**src/rtl/out2in_arbiter_pkg.sv**
```systemverilog
// Shared types and widths for the two-source-to-one-sink burst arbiter.
package out2in_arbiter_pkg;

  typedef enum logic {SRC0 = 1'b0, SRC1 = 1'b1} src_t;

  localparam int RUN_W  = 4;
  localparam int STAT_W = 16;

endpackage

```
**src/rtl/out2in_arbiter_stage.sv**
```systemverilog
// One-entry output register: captures on load, drains when the sink takes the word.
module out2in_arbiter_stage #(
  parameter int width = 32
) (
  input  logic             clk,
  input  logic             rst_n,
  input  logic             load,
  input  logic [width-1:0] data_in,
  input  logic             enq_rdy,
  output logic             valid,
  output logic [width-1:0] data
);

  // Stage boundary p0 -> p1: data only moves on load, so it is stable while stalled
  always_ff @(posedge clk or negedge rst_n) begin
    if (!rst_n) begin
      valid <= 1'b0;
      data  <= '0;
    end else if (load) begin
      valid <= 1'b1;
      data  <= data_in;
    end else if (valid && enq_rdy) begin
      valid <= 1'b0;
    end
  end

endmodule

```
**src/rtl/out2in_arbiter.sv**
```systemverilog
// Two-source burst arbiter feeding a one-entry output stage.
// Optional per-source grant counters: define OUT2IN_ARBITER_STATS_EN.
module out2in_arbiter
  import out2in_arbiter_pkg::*;
#(
  parameter int width = 32,
  parameter int BURST = 4
) (
  input  logic             CLK,
  input  logic             nRST,
  input  logic [width-1:0] in0_first,
  input  logic             in0_first__RDY,
  input  logic             in0_deq__RDY,
  output logic             in0_deq__ENA,
  input  logic [width-1:0] in1_first,
  input  logic             in1_first__RDY,
  input  logic             in1_deq__RDY,
  output logic             in1_deq__ENA,
  input  logic             out_enq__RDY,
  output logic             out_enq__ENA,
  output logic [width-1:0] out_enq_v,
  output logic             idle
`ifdef OUT2IN_ARBITER_STATS_EN
  ,
  output logic [STAT_W-1:0] stat0,
  output logic [STAT_W-1:0] stat1
`endif
);

  localparam logic [RUN_W-1:0] BURST_R = RUN_W'(BURST);

  logic             elig0, elig1;
  logic             load_p0;
  logic             gnt_vld_p0;
  src_t             gnt_p0;
  logic [width-1:0] data_p0;
  logic             vld_p1;
  logic [width-1:0] data_p1;
  src_t             last_q;
  logic [RUN_W-1:0] run_q;

  function automatic logic [RUN_W-1:0] sat_inc(input logic [RUN_W-1:0] r);
    if (r >= BURST_R) return BURST_R;
    return r + 1'b1;
  endfunction

  assign elig0   = in0_first__RDY && in0_deq__RDY;
  assign elig1   = in1_first__RDY && in1_deq__RDY;
  assign load_p0 = !vld_p1 || out_enq__RDY;

  // Stay on the last winner until its run reaches BURST, then hand over
  always_comb begin
    gnt_p0     = SRC0;
    gnt_vld_p0 = nRST && load_p0 && (elig0 || elig1);
    if (elig0 && elig1)
      gnt_p0 = (run_q < BURST_R) ? last_q : src_t'(~last_q);
    else if (elig1)
      gnt_p0 = SRC1;
  end

  assign in0_deq__ENA = gnt_vld_p0 && (gnt_p0 == SRC0);
  assign in1_deq__ENA = gnt_vld_p0 && (gnt_p0 == SRC1);
  assign data_p0      = (gnt_p0 == SRC1) ? in1_first : in0_first;

  always_ff @(posedge CLK or negedge nRST) begin
    if (!nRST) begin
      last_q <= SRC0;
      run_q  <= '0;
    end else if (gnt_vld_p0) begin
      if (gnt_p0 == last_q) begin
        run_q <= sat_inc(run_q);
      end else begin
        last_q <= gnt_p0;
        run_q  <= RUN_W'(1);
      end
    end
  end

  out2in_arbiter_stage #(.width(width)) u_stage (
    .clk     (CLK),
    .rst_n   (nRST),
    .load    (gnt_vld_p0),
    .data_in (data_p0),
    .enq_rdy (out_enq__RDY),
    .valid   (vld_p1),
    .data    (data_p1)
  );

  assign out_enq__ENA = vld_p1 && out_enq__RDY;
  assign out_enq_v    = data_p1;
  assign idle         = !vld_p1;

`ifdef OUT2IN_ARBITER_STATS_EN
  // Counters wrap naturally at 16 bits
  always_ff @(posedge CLK or negedge nRST) begin
    if (!nRST) begin
      stat0 <= '0;
      stat1 <= '0;
    end else begin
      if (in0_deq__ENA) stat0 <= stat0 + 1'b1;
      if (in1_deq__ENA) stat1 <= stat1 + 1'b1;
    end
  end
`endif

endmodule

```
**config.mk**
```make
export PLATFORM = ihp-sg13g2
export DESIGN_NAME = out2in_arbiter
export DESIGN_NICKNAME = d
export VERILOG_FILES = /design/src/rtl/out2in_arbiter_pkg.sv /design/src/rtl/out2in_arbiter_stage.sv /design/src/rtl/out2in_arbiter.sv
export SDC_FILE = /design/constraint.sdc
export NUM_CORES = 1
export LEC_CHECK = 0
export BUFFER_PORTS_ARGS = -buffer_cell sg13g2_buf_2
export CAP_MARGIN = 30
export CORE_MARGIN = 24
export CORE_UTILIZATION = 35
export CTS_BUF_LIST = sg13g2_buf_8 sg13g2_buf_16
export CTS_CLUSTER_DIAMETER = 30
export DETAILED_ROUTE_END_ITERATION = 7
export PLACE_DENSITY = 0.61
export SLEW_MARGIN = 30
export SYNTH_ARGS = -nofsm -noshare
export SYNTH_HDL_FRONTEND = slang
export SYNTH_SLANG_ARGS = --single-unit
export TNS_END_PERCENT = 10
```
**constraint.sdc**
```tcl
create_clock -name CLK -period 1.4 [get_ports CLK]
set_input_delay 0.21 -clock CLK [delete_from_list [all_inputs] [get_ports CLK]]
set_output_delay 0.21 -clock CLK [all_outputs]
set_load 0.1 [all_outputs]
```
**ihp-sg13g2_excerpts/config.mk**
```make
# Excerpt of ihp-sg13g2/config.mk
# The design's config.mk overrides what is set with ?=.
export DONT_USE_CELLS += \
sg13g2_lgcp_1 \
sg13g2_sighold \
sg13g2_slgcp_1 \
sg13g2_dfrbp_2
export IO_PLACER_V ?= Metal2
export IO_PLACER_H ?= Metal3
export CORE_MARGIN ?= 17.5
export PLACE_DENSITY ?= 0.65
export MIN_ROUTING_LAYER    ?= Metal2
export MAX_ROUTING_LAYER    ?= Metal5
```
**ihp-sg13g2_excerpts/tech.lef**
```lef
# Excerpt of ihp-sg13g2/lef/sg13g2_tech.lef
LAYER Metal2
  TYPE ROUTING ;
  DIRECTION VERTICAL ;
  PITCH 0.48 ;
  WIDTH 0.20 ;
END Metal2
LAYER Metal3
  TYPE ROUTING ;
  DIRECTION HORIZONTAL ;
  PITCH 0.42 ;
  WIDTH 0.20 ;
END Metal3
LAYER Metal4
  TYPE ROUTING ;
  DIRECTION VERTICAL ;
  PITCH 0.48 ;
  WIDTH 0.20 ;
END Metal4
LAYER Metal5
  TYPE ROUTING ;
  DIRECTION HORIZONTAL ;
  PITCH 0.42 ;
  WIDTH 0.20 ;
END Metal5
# Excerpt of ihp-sg13g2/lef/sg13g2_stdcell.lef
SITE CoreSite
  CLASS CORE ;
  SIZE 0.48 BY 3.78 ;
END CoreSite
```
**ihp-sg13g2_excerpts/setRC.tcl**
```tcl
# Excerpt of ihp-sg13g2/setRC.tcl
# kohm/um and pF/um, for estimates until the routed wires are extracted.
set_layer_rc -layer Metal2 -resistance 2.53519E-03 -capacitance 1.69121E-04
set_layer_rc -layer Metal3 -resistance 1.54329E-03 -capacitance 1.82832E-04
set_layer_rc -layer Metal4 -resistance 6.31424E-04 -capacitance 1.66454E-04
set_layer_rc -layer Metal5 -resistance 6.84051E-04 -capacitance 8.57431E-05
set_wire_rc -signal -resistance 2.07259E-03 -capacitance 1.73072E-04
set_wire_rc -clock -resistance 2.48603E-03 -capacitance 1.44812E-04
```
**ihp-sg13g2_excerpts/cells.lib**
```liberty
/* Excerpt of the cell library that the flow read, with its values unchanged. It holds, for a
   selection of cell families, the type with the most instances after synthesis (run 1). It also
   covers part of the worst setup path after layout (run 1). Delay tables are given for some arcs of
   that path, cut to the rows and columns near its slews and loads. Of an arc's conditions, only
   those that set its delay on the path are kept. Everything else is left out. */
/* ihp-sg13g2/lib/sg13g2_stdcell_typ_1p20V_25C.lib */
library (sg13g2_stdcell_typ_1p20V_25C) {
  delay_model : table_lookup;
  capacitive_load_unit (1,pf);
  leakage_power_unit : "1pW";
  time_unit : "1ns";
  voltage_unit : "1V";
  nom_temperature : 25;
  nom_voltage : 1.2;
  operating_conditions (sg13g2_stdcell_typ_1p20V_25C) {
    process : 1;
    temperature : 25;
    voltage : 1.2;
  }
  lu_table_template (TIMING_DELAY_7x7ds1) {
    variable_1 : input_net_transition;
    variable_2 : total_output_net_capacitance;
  }
  cell (sg13g2_a21oi_2) {
    area : 14.5152;
    pin (Y) {
      direction : "output";
      function : "!((A1*A2)+B1)";
      timing () {
        related_pin : "A1";
        timing_sense : negative_unate;
        timing_type : combinational;
        cell_rise (TIMING_DELAY_7x7ds1) {
          index_1 ("0.0186, 0.0966, 0.174");
          index_2 ("0.001, 0.0468");
          values ( \
            "0.0426892, 0.17852", \
            "0.0672979, 0.210893", \
            "0.0802396, 0.238021" \
          );
        }
      }
    }
    pin (A1) {
      direction : "input";
      capacitance : 0.00581304;
    }
    pin (A2) {
      direction : "input";
      capacitance : 0.00608028;
    }
    pin (B1) {
      direction : "input";
      capacitance : 0.00564011;
    }
  }
  cell (sg13g2_and3_1) {
    area : 12.7008;
    pin (X) {
      direction : "output";
      function : "(A*B*C)";
      timing () {
        related_pin : "B";
        timing_sense : positive_unate;
        timing_type : combinational;
        cell_rise (TIMING_DELAY_7x7ds1) {
          index_1 ("0.174, 0.3294");
          index_2 ("0.001, 0.0234");
          values ( \
            "0.152556, 0.230409", \
            "0.186527, 0.267492" \
          );
        }
      }
    }
    pin (A) {
      direction : "input";
      capacitance : 0.00253572;
    }
    pin (B) {
      direction : "input";
      capacitance : 0.00251441;
    }
    pin (C) {
      direction : "input";
      capacitance : 0.00252248;
    }
  }
  cell (sg13g2_buf_16) {
    area : 45.36;
    pin (X) {
      direction : "output";
      function : "A";
      timing () {
        related_pin : "A";
        timing_sense : positive_unate;
        timing_type : combinational;
        cell_rise (TIMING_DELAY_7x7ds1) {
          index_1 ("0.0966, 0.174");
          index_2 ("0.001, 0.3744");
          values ( \
            "0.09361, 0.168776", \
            "0.118026, 0.195208" \
          );
        }
      }
    }
    pin (A) {
      direction : "input";
      capacitance : 0.0170499;
    }
  }
  cell (sg13g2_buf_8) {
    area : 23.5872;
    cell_leakage_power : 692.69;
    pin (X) {
      direction : "output";
      function : "A";
    }
    pin (A) {
      direction : "input";
      capacitance : 0.00856578;
    }
  }
  cell (sg13g2_dfrbpq_1) {
    area : 48.9888;
    cell_leakage_power : 510.516;
    pin (Q) {
      direction : "output";
      function : "IQ";
      timing () {
        related_pin : "CLK";
        timing_sense : non_unate;
        timing_type : rising_edge;
        cell_fall (TIMING_DELAY_7x7ds1) {
          index_1 ("0.0186, 0.0966");
          index_2 ("0.001, 0.0234, 0.039, 0.0648");
          values ( \
            "0.154285, 0.209118, 0.243731, 0.300859", \
            "0.191894, 0.246853, 0.281603, 0.338701" \
          );
        }
      }
    }
    pin (CLK) {
      direction : "input";
      capacitance : 0.00276968;
    }
    pin (D) {
      direction : "input";
      capacitance : 0.00141962;
    }
    pin (RESET_B) {
      direction : "input";
      capacitance : 0.00508666;
    }
    ff (IQ,IQN) {
      clear : "RESET_B'";
      clocked_on : "CLK";
      next_state : "D";
    }
  }
  cell (sg13g2_mux2_1) {
    area : 18.144;
    cell_leakage_power : 246.339;
    pin (X) {
      direction : "output";
      function : "(!S*A0)+(S*A1)";
    }
    pin (A0) {
      direction : "input";
      capacitance : 0.00278055;
    }
    pin (A1) {
      direction : "input";
      capacitance : 0.00288461;
    }
    pin (S) {
      direction : "input";
      capacitance : 0.00505031;
    }
  }
  cell (sg13g2_nor2_1) {
    area : 7.2576;
    cell_leakage_power : 82.9235;
    pin (Y) {
      direction : "output";
      function : "!(A+B)";
    }
    pin (A) {
      direction : "input";
      capacitance : 0.00304068;
    }
    pin (B) {
      direction : "input";
      capacitance : 0.00291906;
    }
  }
  cell (sg13g2_xnor2_1) {
    area : 14.5152;
    pin (Y) {
      direction : "output";
      function : "!(A^B)";
      timing () {
        related_pin : "A";
        timing_sense : positive_unate;
        timing_type : combinational;
        when : "B";
        cell_fall (TIMING_DELAY_7x7ds1) {
          index_1 ("0.0186, 0.0966");
          index_2 ("0.001, 0.0234");
          values ( \
            "0.071193, 0.16795", \
            "0.106734, 0.203694" \
          );
        }
      }
    }
    pin (A) {
      direction : "input";
      capacitance : 0.00562179;
    }
    pin (B) {
      direction : "input";
      capacitance : 0.00508831;
    }
  }
}
```
## Word level (Yosys, flattened, before mapping)

Cells that the tools add are included.
W data, S select, Z words.

| word-level totals | value |
|---|---|
| logic and storage cells | 36 |
| register bits | 38 |
| output and inout bits | 36 |

| cells by class | value |
|---|---|
| muxes and demuxes | 12 |
| add/subtract/negate cells | 1 |
| bitwise gates (word level) | 3 |
| eq/ne operators | 1 |
| reduce and logical (&&, ||, !) cells | 13 |
| $lt $le $gt $ge | 2 |

Operator list:

| operator | count |
|---|---|
| $mux W32 | 1 |
| $mux W4 | 3 |
| $logic_and A1 B1 Y1 | 8 |
| $mux W1 | 8 |
| $add A4 B1 Y4 const B | 1 |
| $ge A4 B3 Y1 const B | 1 |
| $lt A4 B3 Y1 const B | 1 |
| $not A1 Y1 | 3 |
| $logic_or A1 B1 Y1 | 2 |
| $reduce_and A2 Y1 | 1 |
| $reduce_bool A2 Y1 | 1 |
| $eq A1 B1 Y1 | 1 |
| $logic_not A1 Y1 | 1 |

## Depth between registers and ports, before layout

Gate-level depths: netlist (run 1).

| depth | value |
|---|---|
| depth after elaboration | 8 |
| mapped depth | 5 |
| depth with buffers taken out | 4 |

## Cells and area by module

Synthesis (run 1) repeated with hierarchy kept, for this count alone.

| second synthesis, totals | value |
|---|---|
| cell total of the unflattened synthesis | 144 |
| area total of the unflattened synthesis | 3,668.6 µm² |

Modules (own cells, without submodules):

| module | instances | cells each | area each (µm²) |
|---|---|---|---|
| out2in_arbiter_stage | 1 | 71 | 2,402.3 |
| out2in_arbiter | 1 | 73 | 1,266.4 |

## Worst setup path before layout (run 1)

No wires, ideal clock.

| timing | value |
|---|---|
| path kind | register -> output |
| from | register run_q[2] |
| to | output in0_deq__ENA |
| buffers on the path | 1 |
| slack | -0.041 ns |
| arrival | 1.231 ns |
| cell stages (with the launch flop) | 5 |
| path through | dfrbpq_1 xnor2_1 a21oi_2 buf_8 nor2_1 |

| between the ends | value |
|---|---|
| longest elaborated chain between the ends | 5 |

Ends and longest elaborated chain:

| item | RTL line | RTL |
|---|---|---|
| from (decl) | out2in_arbiter.sv:40 | `logic [RUN_W-1:0] run_q;` |
| from (signal assigned) | out2in_arbiter.sv:71 | `run_q <= sat_inc(run_q);` |
| $lt A4 B3 Y1 | out2in_arbiter.sv:56 | `gnt_p0 = (run_q < BURST_R) ? last_q : src_t'(~last_q);` |
| $mux W1 | out2in_arbiter.sv:56 |  |
| $mux W1 | out2in_arbiter.sv:55 | `if (elig0 && elig1)` |
| $not A1 Y1 | out2in_arbiter.sv:61 | `assign in0_deq__ENA = gnt_vld_p0 && (gnt_p0 == SRC0);` |
| $logic_and A1 B1 Y1 | out2in_arbiter.sv:61 |  |
| to (decl) | out2in_arbiter.sv:14 | `output logic in0_deq__ENA,` |

Every way passes these cells.

## Worst setup path in the final report (run 1)

| timing | value |
|---|---|
| from | register last_q |
| to | output in1_deq__ENA |

| between the ends | value |
|---|---|
| longest elaborated chain between the ends | 4 |

Ends and longest elaborated chain:

| item | RTL line | RTL |
|---|---|---|
| from (decl) | out2in_arbiter.sv:39 | `src_t last_q;` |
| from (signal assigned) | out2in_arbiter.sv:73 | `last_q <= gnt_p0;` |
| $not A1 Y1 | out2in_arbiter.sv:56 |  |
| $mux W1 * | out2in_arbiter.sv:56 |  |
| $mux W1 * | out2in_arbiter.sv:55 |  |
| $logic_and A1 B1 Y1 * | out2in_arbiter.sv:62 | `assign in1_deq__ENA = gnt_vld_p0 && (gnt_p0 == SRC1);` |
| to (decl) | out2in_arbiter.sv:18 | `output logic in1_deq__ENA,` |

Every way passes the cells marked *; elsewhere a longest branch is shown, timed or not.

## Use of the excerpt's cells after synthesis (run 1)

Instances and area:

| cell type | count | area (µm²) |
|---|---|---|
| mux2_1 | 62 | 1,124.9 |
| dfrbpq_1 | 37 | 1,812.6 |
| buf_8 | 6 | 141.5 |
| nor2_1 | 5 | 36.3 |
| a21oi_2 | 1 | 14.5 |
| xnor2_1 | 1 | 14.5 |
| and3_1 | 1 | 12.7 |
| types not in the excerpt (15) | 29 | 297.4 |
| all cells | 142 | 3,454.5 |

## Cell delays on the worst setup path of the routed design (run 1)

With extracted wires. A load is pins plus wire; the timer also models wire resistance, so a delay can differ from the table's value at that load.

| start of the path | value |
|---|---|
| path kind | register -> output |
| launch clock arrival | 0.1662 ns |

Arc by arc:

| cell type | timing arc | edges | wire delay to the input (ns) | slew at the input (ns) | fanout | load (pF) | arc delay (ns) | output arrival (ns) |
|---|---|---|---|---|---|---|---|---|
| dfrbpq_1 | CLK->Q | rise->fall | 0.0000 | 0.0260 | 5 | 0.0266 | 0.2194 | 0.3856 |
| xnor2_1 | A->Y | fall->fall | 0.0007 | 0.0873 | 1 | 0.0064 | 0.1260 | 0.5124 |
| a21oi_2 | A1->Y | fall->rise | 0.0000 | 0.0632 | 6 | 0.0434 | 0.1861 | 0.6984 |
| and3_1 | B->X | rise->rise | 0.0005 | 0.2023 | 2 | 0.0214 | 0.2299 | 0.9288 |
| buf_16 | A->X | rise->rise | 0.0002 | 0.1042 | 1 | 0.1046 | 0.1159 | 1.0449 |

| end of the path | value |
|---|---|
| arrival | 1.0471 ns |
| required time | 1.1900 ns |
| slack | 0.1429 ns |

==> metrics.csv, run 1 <==
metric,value,unit
hp-class,in -> async,
setup_viol,0,
drt-pass1-iter-count,4,
cts_max_path_buffers,2,
synthMuxAreaShare,33.7,%
synth_area_per_cell,24.3,sq um
io_pins,107,
nets,340,
synth.distinct_cells,22,
cts.sinks,37,
cts_setup_buffers,0,
setup_slack,0.143,ns
synthCells,142,
crit_type,reg -> out,
grt_max_degree,9,
cts_tree,built,
crit_fanout,6,
clkPwrFrac,17.9,%
ys_seq_area_share,52.5,%
yosys-top-cells-count,"62 x mux2_1, 37 x dfrbpq_1, 6 x buf_8, 5 x nor2_1",
synth_compound_area_share,2.52,%
post_drt_via_cell_ratio,5.45,
fanout_violations,0,
critPathRequiredTime,1.19,ns
p_int,2.71,mW
wirelength,7870,microns
worstSetupEndpointType,output pin,
die_area,21700,sq um
ant_nets,0,
r2r-start,last_q,
die_h,147,microns
fin_setup_tns,0,ns
synth_area,3450,sq um
diodes,0,
worstMarginPinSlew,0.227,ns
switching_share,34.9,%
cpPeakStageDelay,0.23,ns
cp.arrival,1.05,ns
tapCellCount,0,
synth-seq-cells,37,
dp_hpwl,6770,microns
outcome,completed,
yosys.area.top_type,dfrbpq_1,
portBuffers,106,
p_leak,325,nW
instances_no_fill,270,
dp_cells,258,
fmax,795,MHz
grt_pass1_wl,11300,microns
period_minus_slack,1.26,ns
hold_buffers,0,
switching_power,1.45,mW
clockRootBuffer,buf_8,
syn_nets,213,
synth_comb_area_leader,multiplexers,
comb_power_share,36.6,%
p_per_area,878,nW/um^2
syn_to_final_growth,37.2,%
gp_congestion,0.582,
synth_top_area_share,52.5,%
core-area,9340,sq um
grt_usage,4.94,%
cts.htree.levels,3,
rows,25,
start_kind,register,
power,4.16,mW
synth.area.top_cells,"dfrbpq_1 52%, mux2_1 33%, buf_8 4.1%, mux2_2 1.2%, and2_1 1.1%",
maxSlewViolCount,0,
drc,0,
synth-simple-area-share,6.15,%
cp_cell_sequence,xnor2_1 > a21oi_2 > and3_1 > buf_16,
post-route-util,50.7,%
drt_iter0_drc,41,
crit_start,last_q,
vias,1471,
peakVddDrop,6460,uV
fin_worst_skew,0.00143,ns
start_util,37.0,%
maxCapViolCount,0,
clk_pin_slew,0.03,ns
crit_slowest_cell,and3_1,
fin_crit_sh,89.8,%
pre_cts_slack,0.179,ns
synth_flop_cell,dfrbpq_1,
finalInstanceArea,4740,sq um
cts-buffers-inserted,9,
hold_viol_final,0,
placed_area,4510,sq um
grt_pass1_vias,1694,
gr-total-overflow,0,
ys_warn_count,1,
hold_ws,0.275,ns
synthMostInstantiatedCell,mux2_1,
die_x,147,microns
antenna_found_initial,0,
post_drt_wl_per_cell,29.1,microns
cts-resized-gates,0,
synth_xor_area_share,0.420,%
insertion_delay,0.17,ns
layout-drive-gt1-share,47.4,%
slew_headroom,90.9,%
seqPwrFrac,45.5,%
rsz0062_at_grt,false,
## power by group through the flow
| stage | Combinational, mW | Clock [mW] | Sequential [mW] |
|---|---|---|---|
| floorplan | 0.375 | 0 | 2.70 |
| global placement | 1.53 | 0 | 1.91 |
| detailed placement | 1.53 | 0 | 1.90 |
| CTS | 1.53 | 0.760 | 1.90 |
| global route | 1.59 | 0.815 | 1.92 |
| finish | 1.52 | 0.745 | 1.89 |
## critical path, delay by kind of cell (launching register included)
kind | cells | cell delay [ns]
flip-flops | 1 | 0.22
AO/OA/AOI/OAI | 1 | 0.19
buffers and inverters | 1 | 0.12
XOR/XNOR | 1 | 0.13
AND/OR/NAND/NOR | 1 | 0.23
## cell families after synthesis
| family | count (synthesis) |
|---|---|
| mux | 64 |
| flops | 37 |
| compound gates | 8 |
| xor+xnor | 1 |
| buf+inv | 10 |
| simple gates | 22 |
## registers in the layout (all words and copies together), names as in the netlist
| register | flops |
|---|---|
| last_q | 1 |
| u_stage.data | 32 |
| u_stage.valid | 1 |
| run_q | 3 |
## layer usage
layer	wire length, microns	share of wire [%]	global-route usage (%)	up-vias
Metal2	3290	42	9.56	670
Metal4	39	0.50	0	0
Metal1	-	-	-	797
Metal5	0	0	0	-
Metal3	4540	58	10.0	4
## placed cells by master, fill, tap and decap left out, types with 2 or more instances in the layout
master,count
nand3b_1,2
buf_1,8
dfrbpq_1,37
a21oi_1,2
a22oi_1,3
buf_2,110
inv_1,7
buf_8,11
and2_1,4
mux2_1,62
nor2_1,4
nand4_1,3
nand2_1,2
mux2_2,2
buf_16,2
## layout make-up
class                           count  area (sq um)
Fill cell                         525          4600
Sequential cell                    37          1810
Multi-Input combinational cell     95          1480
Timing Repair Buffer              122          1190
Clock buffer                        9           212
Inverter                            4          21.8
Clock inverter                      3          16.3
## path summary, 6_finish.rpt
check                                    to  slack, ns  cells after the start
max                            in1_deq__ENA       0.14                      4
min reg2reg                u_stage.data[29]       0.31                      1
min                                run_q[1]       0.28                      1
max in group asynchronous  u_stage.data[29]       0.45                      4
min in group CLK              u_stage.valid       0.29                      3
max reg2reg                 u_stage.data[3]       0.24                      5
Note: power is estimated with default switching activity, not from simulation.
==> inputs of run 2 (changes only) <==
--- a/config.mk
+++ b/config.mk
@@ -5,6 +5,7 @@
 export SDC_FILE = /design/constraint.sdc
 export NUM_CORES = 1
 export LEC_CHECK = 0
+export ABC_AREA = 1
 export BUFFER_PORTS_ARGS = -buffer_cell sg13g2_buf_2
 export CAP_MARGIN = 30
 export CORE_MARGIN = 24
@@ -12,7 +13,7 @@
 export CTS_BUF_LIST = sg13g2_buf_8 sg13g2_buf_16
 export CTS_CLUSTER_DIAMETER = 30
 export DETAILED_ROUTE_END_ITERATION = 7
-export PLACE_DENSITY = 0.61
+export PLACE_DENSITY = 0.62
 export SLEW_MARGIN = 30
 export SYNTH_ARGS = -nofsm -noshare
 export SYNTH_HDL_FRONTEND = slang
==> metrics.csv, run 2 <==
metric,value,unit,change
p_leak,308,nW,-5.4%
use_metal4,0,%,unchanged
fin_worst_skew,0.00217,ns,+0.000744 ns
drt-pass1-iter-count,4,,unchanged
synth.distinct_cells,17,,-23%
cts.htree.levels,3,,unchanged
layout-drive-gt1-share,38.5,%,-8.9 points
portBuffers,106,,unchanged
hold_end,u_stage.data[19],,
syn_to_final_growth,41.2,%,
use_metal2,15.4,%,+5.9 points
reg.largest.list,"u_stage.data: 32 flops, run_q: 3 flops",,
regMostFlops,u_stage.data,,
tapCellCount,0,,unchanged
crit_type,reg -> out,,
synth_area,3340,sq um,-3.2%
rows,25,,unchanged
wirelength,9430,microns,+20%
antenna_found_initial,0,,unchanged
layout_common_cells,"111 x buf_2, 75 x nand2_1, 66 x nand3_1",,
cp.arrival,1.03,ns,-0.02 ns
critPathRequiredTime,1.19,ns,about the same
hold_buffers,0,,unchanged
core-area,9210,sq um,-1.5%
fin_setup_tns,0,ns,unchanged
largest_register_ffs,32,,unchanged
grt_usage,6.15,%,+1.2 points
worstSetupEndpointType,output pin,,
r2r_cells,8,,+3
period_minus_slack,1.24,ns,-0.0211 ns
drt_iter0_drc,96,,+130%
yosys-top-cells-count,"75 x nand2_1, 66 x nand3_1, 37 x dfrbpq_1, 8 x buf_1",,
start_util,36.3,%,-0.66 points
die_area,21200,sq um,-2.2%
yosys.area.top_type,dfrbpq_1,,
synthCells,218,,+54%
vias,1875,,+27%
mostFrequentLayoutCell,buf_2,,
synth-seq-cells,37,,unchanged
post_drt_wl_per_cell,26.7,microns,-8.3%
r2r-start,last_q,,
cts_max_path_buffers,2,,unchanged
cts_setup_buffers,0,,unchanged
hold_viol_final,0,,unchanged
r2r_end,u_stage.data[6],,
synth_top_area_share,54.2,%,+1.7 points
synth_flop_cell,dfrbpq_1,,
die_h,146,microns,-1.1%
gr-max-usage-layer,Metal2,,
diodes,0,,unchanged
use_metal3,9.80,%,-0.24 points
ys_warn_count,1,,unchanged
maxCapViolCount,0,,unchanged
start_kind,register,,
grt_pass1_wl,14200,microns,+25%
grt_max_degree,9,,unchanged
setup_viol,0,,unchanged
fanout_violations,0,,unchanged
peakVddDrop,8830,uV,+37%
crit_fanout,8,,+2
post_drt_via_cell_ratio,5.31,,-2.5%
synth_area_per_cell,15.3,sq um,-37%
syn_nets,289,,+36%
synthMostInstantiatedCell,nand2_1,,
dp_hpwl,7880,microns,+16%
ys_seq_area_share,54.2,%,+1.7 points
cts_tree,built,,
grt_pass1_vias,2047,,+21%
ant_nets,0,,unchanged
drc,0,,unchanged
clockRootBuffer,buf_8,,
insertion_delay,0.17,ns,about the same
reg2reg_slack,0.26,ns,+0.02 ns
gr-total-overflow,0,,unchanged
hold_start,in1_first[19],,
hold_ws,0.220,ns,-0.0549 ns
p_per_area,812,nW/um^2,-7.4%
cts-resized-gates,0,,unchanged
fmax,809,MHz,+1.7%
fin_crit_sh,88.3,%,-1.5 points
synth.area.top_cells,"dfrbpq_1 54%, nand3_1 18%, nand2_1 16%, buf_8 2.1%, buf_1 1.7%",,
gp_congestion,0.533,,-8.4%
hp-class,in -> reg,,
nets,423,,+24%
io_pins,107,,unchanged
hold_depth,3,,
clk_pin_slew,0.03,ns,about the same
outcome,completed,,
worstMarginPinSlew,0.241,ns,+0.0139 ns
cts.sinks,37,,unchanged
rsz0062_at_grt,false,,
maxSlewViolCount,0,,unchanged
die_x,146,microns,-1.1%
slew_headroom,90.4,%,-0.55 points
cts-buffers-inserted,9,,unchanged
run 2: changes by cell type in the layout (fill, tap and decap cells not counted), moves of 2 or more:
| cell | before | now |
|---|---|---|
| nand2_2 | 0 | 5 |
| nand3_1 | 1 | 66 |
| a22oi_1 | 3 | 0 |
| inv_2 | 0 | 3 |
| mux2_2 | 2 | 0 |
| nor2_1 | 4 | 2 |
| nor2_2 | 1 | 3 |
| buf_1 | 8 | 21 |
| mux2_1 | 62 | 0 |
| nand4_1 | 3 | 0 |
| nand2_1 | 2 | 75 |
| and2_1 | 4 | 0 |
run 2: final cells by class:
type                       instances  area, sq um
timing repair buffer             136         1300
clock buffer                       9          212
inverter                           8         49.0
sequential                        37         1810
fill                             564         4490
multi-input combinational        160         1340
clock inverter                     3         16.3
run 2: per-layer routing:
| metal | part of all wire (%) | routed length, microns |
|---|---|---|
| Metal2 | 55 | 5160 |
| Metal3 | 44 | 4160 |
| Metal4 | 1.2 | 114 |
| Metal5 | 0 | 0 |
run 2: metrics by stage:
stage                     cells  power [mW]  cell area, sq um  worst slack (ns)  utilization (%)
after floorplan             218        2.75              3350             0.193                -
after global placement      341        3.08              4490             0.215             48.8
after detailed placement    341        3.09              4490             0.197             48.8
after CTS                   353        3.87              4720             0.133             51.3
after global routing        353        3.99              4720            0.0499             51.3
final                       353        3.84              4720             0.164             51.3
run 2: power breakdown:
part	switching (mW)	internal, mW	total [mW]
sequential	0.0784	1.74	1.82
combinational	0.952	0.294	1.25
clock	0.292	0.478	0.770
total	1.32	2.51	3.84
run 2: logic make-up after synthesis:
group | share of synthesized area [%]
AOI/OAI and AO/OA | 1.36
buffers and inverters | 6.02
DFF | 54.2
and+or+nand+nor | 38.4
run 2: worst max-delay path: stages, from the launching register on:
cell      delay [ns]
dfrbpq_1        0.19
inv_2           0.04
nand2_1         0.05
nand3_1         0.09
nand2_2         0.07
nor2_2          0.10
buf_2           0.18
buf_16          0.12
run 2: worst max-delay path by stage:
stage	start	endpoint	cells past startpoint
floorplan	u_stage.valid	last_q	6
global placement	in0_deq__RDY	u_stage.data[19]	9
detailed placement	in0_deq__RDY	u_stage.data[6]	9
CTS	last_q	in1_deq__ENA	7
global route	run_q[2]	in1_deq__ENA	7
finish	last_q	in1_deq__ENA	7
==> inputs of run 3 (changes only) <==
--- a/config.mk
+++ b/config.mk
@@ -13,9 +13,10 @@
 export CTS_BUF_LIST = sg13g2_buf_8 sg13g2_buf_16
 export CTS_CLUSTER_DIAMETER = 30
 export DETAILED_ROUTE_END_ITERATION = 7
-export PLACE_DENSITY = 0.62
+export PLACE_DENSITY = 0.59
 export SLEW_MARGIN = 30
 export SYNTH_ARGS = -nofsm -noshare
 export SYNTH_HDL_FRONTEND = slang
+export SYNTH_HIERARCHICAL = 1
 export SYNTH_SLANG_ARGS = --single-unit
 export TNS_END_PERCENT = 10
==> constraint.sdc (replaced) <==
create_clock -name CLK -period 1.4 [get_ports CLK]
set_input_delay 0.28 -clock CLK [delete_from_list [all_inputs] [get_ports CLK]]
set_output_delay 0.28 -clock CLK [all_outputs]
set_load 0.1 [all_outputs]
==> metrics.csv, run 3 <==
metric,value,unit,change
cp_cell_sequence,inv_1 > nor2_1 > nor2b_1 > nand2_2 > buf_1 > a21oi_2 > buf_16,,
multi_input_area,1770,sq um,+32%
cts.sinks,37,,unchanged
gp_congestion,0.545,,+2.1%
grt_pass1_vias,1939,,-5.3%
insertion_delay,0.17,ns,about the same
cts-buffers-inserted,9,,unchanged
regMostFlops,u_stage/data,,
placed_area,4960,sq um,+10%
post_drt_via_cell_ratio,5.06,,-4.8%
hold_viol_final,0,,unchanged
p_per_area,751,nW/um^2,-7.6%
tapCellCount,0,,unchanged
crit_type,reg -> out,,
drt-pass1-iter-count,4,,unchanged
worstMarginPinSlew,0.243,ns,+0.00179 ns
vias,1765,,-5.9%
dp_hpwl,7590,microns,-3.7%
mostFrequentLayoutCell,buf_2,,
fin_crit_sh,89.0,%,+0.68 points
grt_pass1_wl,13100,microns,-8.2%
cts.htree.levels,3,,unchanged
wirelength,9080,microns,-3.8%
cts_tree,built,,
slew_headroom,90.3,%,about the same
start_util,36.7,%,+0.37 points
synth.distinct_cells,18,,+1
drc,0,,unchanged
seq_area,1810,sq um,unchanged
layout-drive-gt1-share,54.7,%,+16 points
hold_buffers,0,,unchanged
nets,419,,-0.95%
cts-resized-gates,0,,unchanged
die_area,24000,sq um,+13%
portBuffers,106,,unchanged
pre_cts_slack,0.147,ns,-0.0503 ns
largest_register_ffs,32,,unchanged
setup_slack,0.155,ns,-0.00949 ns
layout_common_cells,"106 x buf_2, 61 x nand2_2, 53 x nand2_1",,
reg.largest.list,"u_stage/data: 32 flops, run_q: 3 flops",,
instances_no_fill,349,,-1.1%
synth_area,3990,sq um,+19%
maxSlewViolCount,0,,unchanged
antenna_found_initial,0,,unchanged
maxCapViolCount,0,,unchanged
grt_usage,5.08,%,-1.1 points
diodes,0,,unchanged
fillers,652,,+16%
synth.area.top_cells,"dfrbpq_1 45%, nand2_2 17%, mux2_1 13%, nand2_1 9.6%, buf_16 4.5%",,
fmax,803,MHz,-0.76%
dp_cells,337,,-1.2%
cts_max_path_buffers,2,,unchanged
cp.arrival,0.97,ns,-0.06 ns
fin_worst_skew,0.00204,ns,-0.000133 ns
peakVddDrop,10400,uV,+18%
period_minus_slack,1.25,ns,+0.00949 ns
rows,27,,+8.0%
io_pins,107,,unchanged
yosys.area.top_type,dfrbpq_1,,
core-area,10900,sq um,+18%
synth_top_area_share,45.4,%,-8.8 points
ys_seq_area_share,45.4,%,-8.8 points
clockRootBuffer,buf_8,,
synth-seq-cells,37,,unchanged
p_leak,394,nW,+28%
drt_iter0_drc,81,,-16%
post_drt_wl_per_cell,26.0,microns,-2.7%
crit_slowest_cell,dfrbpq_1,,
finalInstanceArea,5190,sq um,+9.8%
crit_fanout,5,,-3
setup_viol,0,,unchanged
critPathRequiredTime,1.12,ns,-0.07 ns
fanout_violations,0,,unchanged
synth_area_per_cell,18.4,sq um,+20%
die_h,155,microns,+6.2%
syn_nets,288,,-0.35%
synthCells,217,,-0.46%
die_x,155,microns,+6.2%
rsz0062_at_grt,false,,
synthMostInstantiatedCell,nand2_2,,
yosys-top-cells-count,"61 x nand2_2, 53 x nand2_1, 37 x dfrbpq_1, 29 x mux2_1",,
ys_warn_count,4,,+3
ant_nets,0,,unchanged
clk_pin_slew,0.03,ns,about the same
power,3.89,mW,+1.4%
cpPeakStageDelay,0.19,ns,about the same
start_kind,register,,
cts_setup_buffers,0,,unchanged
grt_max_degree,9,,unchanged
outcome,completed,,
syn_to_final_growth,30.0,%,
synth_flop_cell,dfrbpq_1,,
gr-total-overflow,0,,unchanged
worstSetupEndpointType,output pin,,
hp-class,reg -> reg,,
## run 3: cell types whose count changed after synthesis, moves of 4 or more
| cell | change |
|---|---|
| buf_1 | -8 |
| mux2_1 | +29 |
| nand3_1 | -63 |
| nand2_1 | -22 |
| buf_16 | +4 |
| nand2_2 | +56 |
## run 3: worst max-delay path, delay by kind of cell, from the launching register on
kind,cells,cell delay [ns]
buffers and inverters,3,0.30
and+or+nand+nor,3,0.18
DFF,1,0.19
AOI/OAI and AO/OA,1,0.13
## run 3: power by group
part,internal [mW],switching (mW)
clock,0.477,0.293
sequential,1.72,0.102
combinational,0.367,0.931
total,2.57,1.33
## run 3: logic make-up (layout without fill, tap and decap cells)
logic type / Yosys count / after routing / share of synthesized area [%]
and+or+nand+nor: 122 / 122 / 28.0
muxes: 32 / 32 / 14.7
AOI/OAI and AO/OA: 5 / 5 / 1.14
buffers and inverters: 20 / 152 / 10.4
DFF: 37 / 37 / 45.4
xor gates and xnor gates: 1 / 1 / 0.364
## run 3: path summary, 6_finish.rpt
check / start / endpoint / slack (ns) / depth (start not counted)
setup / recovery: u_stage/valid / in0_deq__ENA / 0.15 / 7
hold / removal: u_stage/data[22] / u_stage/data[22] / 0.29 / 2
setup reg to reg: run_q[2] / u_stage/data[25] / 0.27 / 9
hold reg to reg: u_stage/data[22] / u_stage/data[22] / 0.29 / 2
max in group asynchronous: nRST / u_stage/data[9] / 0.54 / 3
min in group asynchronous: nRST / u_stage/data[25] / 0.54 / 2
## run 3: layout make-up
type                       count  area share (%)
clock buffer                   9            4.09
clock inverter                 3           0.315
inverter                      10            1.78
multi-input combinational    160            34.1
sequential                    37            35.0
timing repair buffer         130            24.8
## run 3: routing by layer
| layer | global-route usage (%) | wire length, microns |
|---|---|---|
| Metal5 | 0 | 0 |
| Metal4 | 0 | 11 |
| Metal3 | 9.03 | 4420 |
| Metal2 | 11.5 | 4650 |
## run 3: stage by stage
step                TNS [ns]  hold slack (ns)  utilization, %
floorplan             -0.266            0.273               -
global placement           0            0.276            45.6
detailed placement         0            0.278            45.6
CTS                        0            0.287            47.7
global route               0            0.297            47.7
finish                     0            0.285            47.7
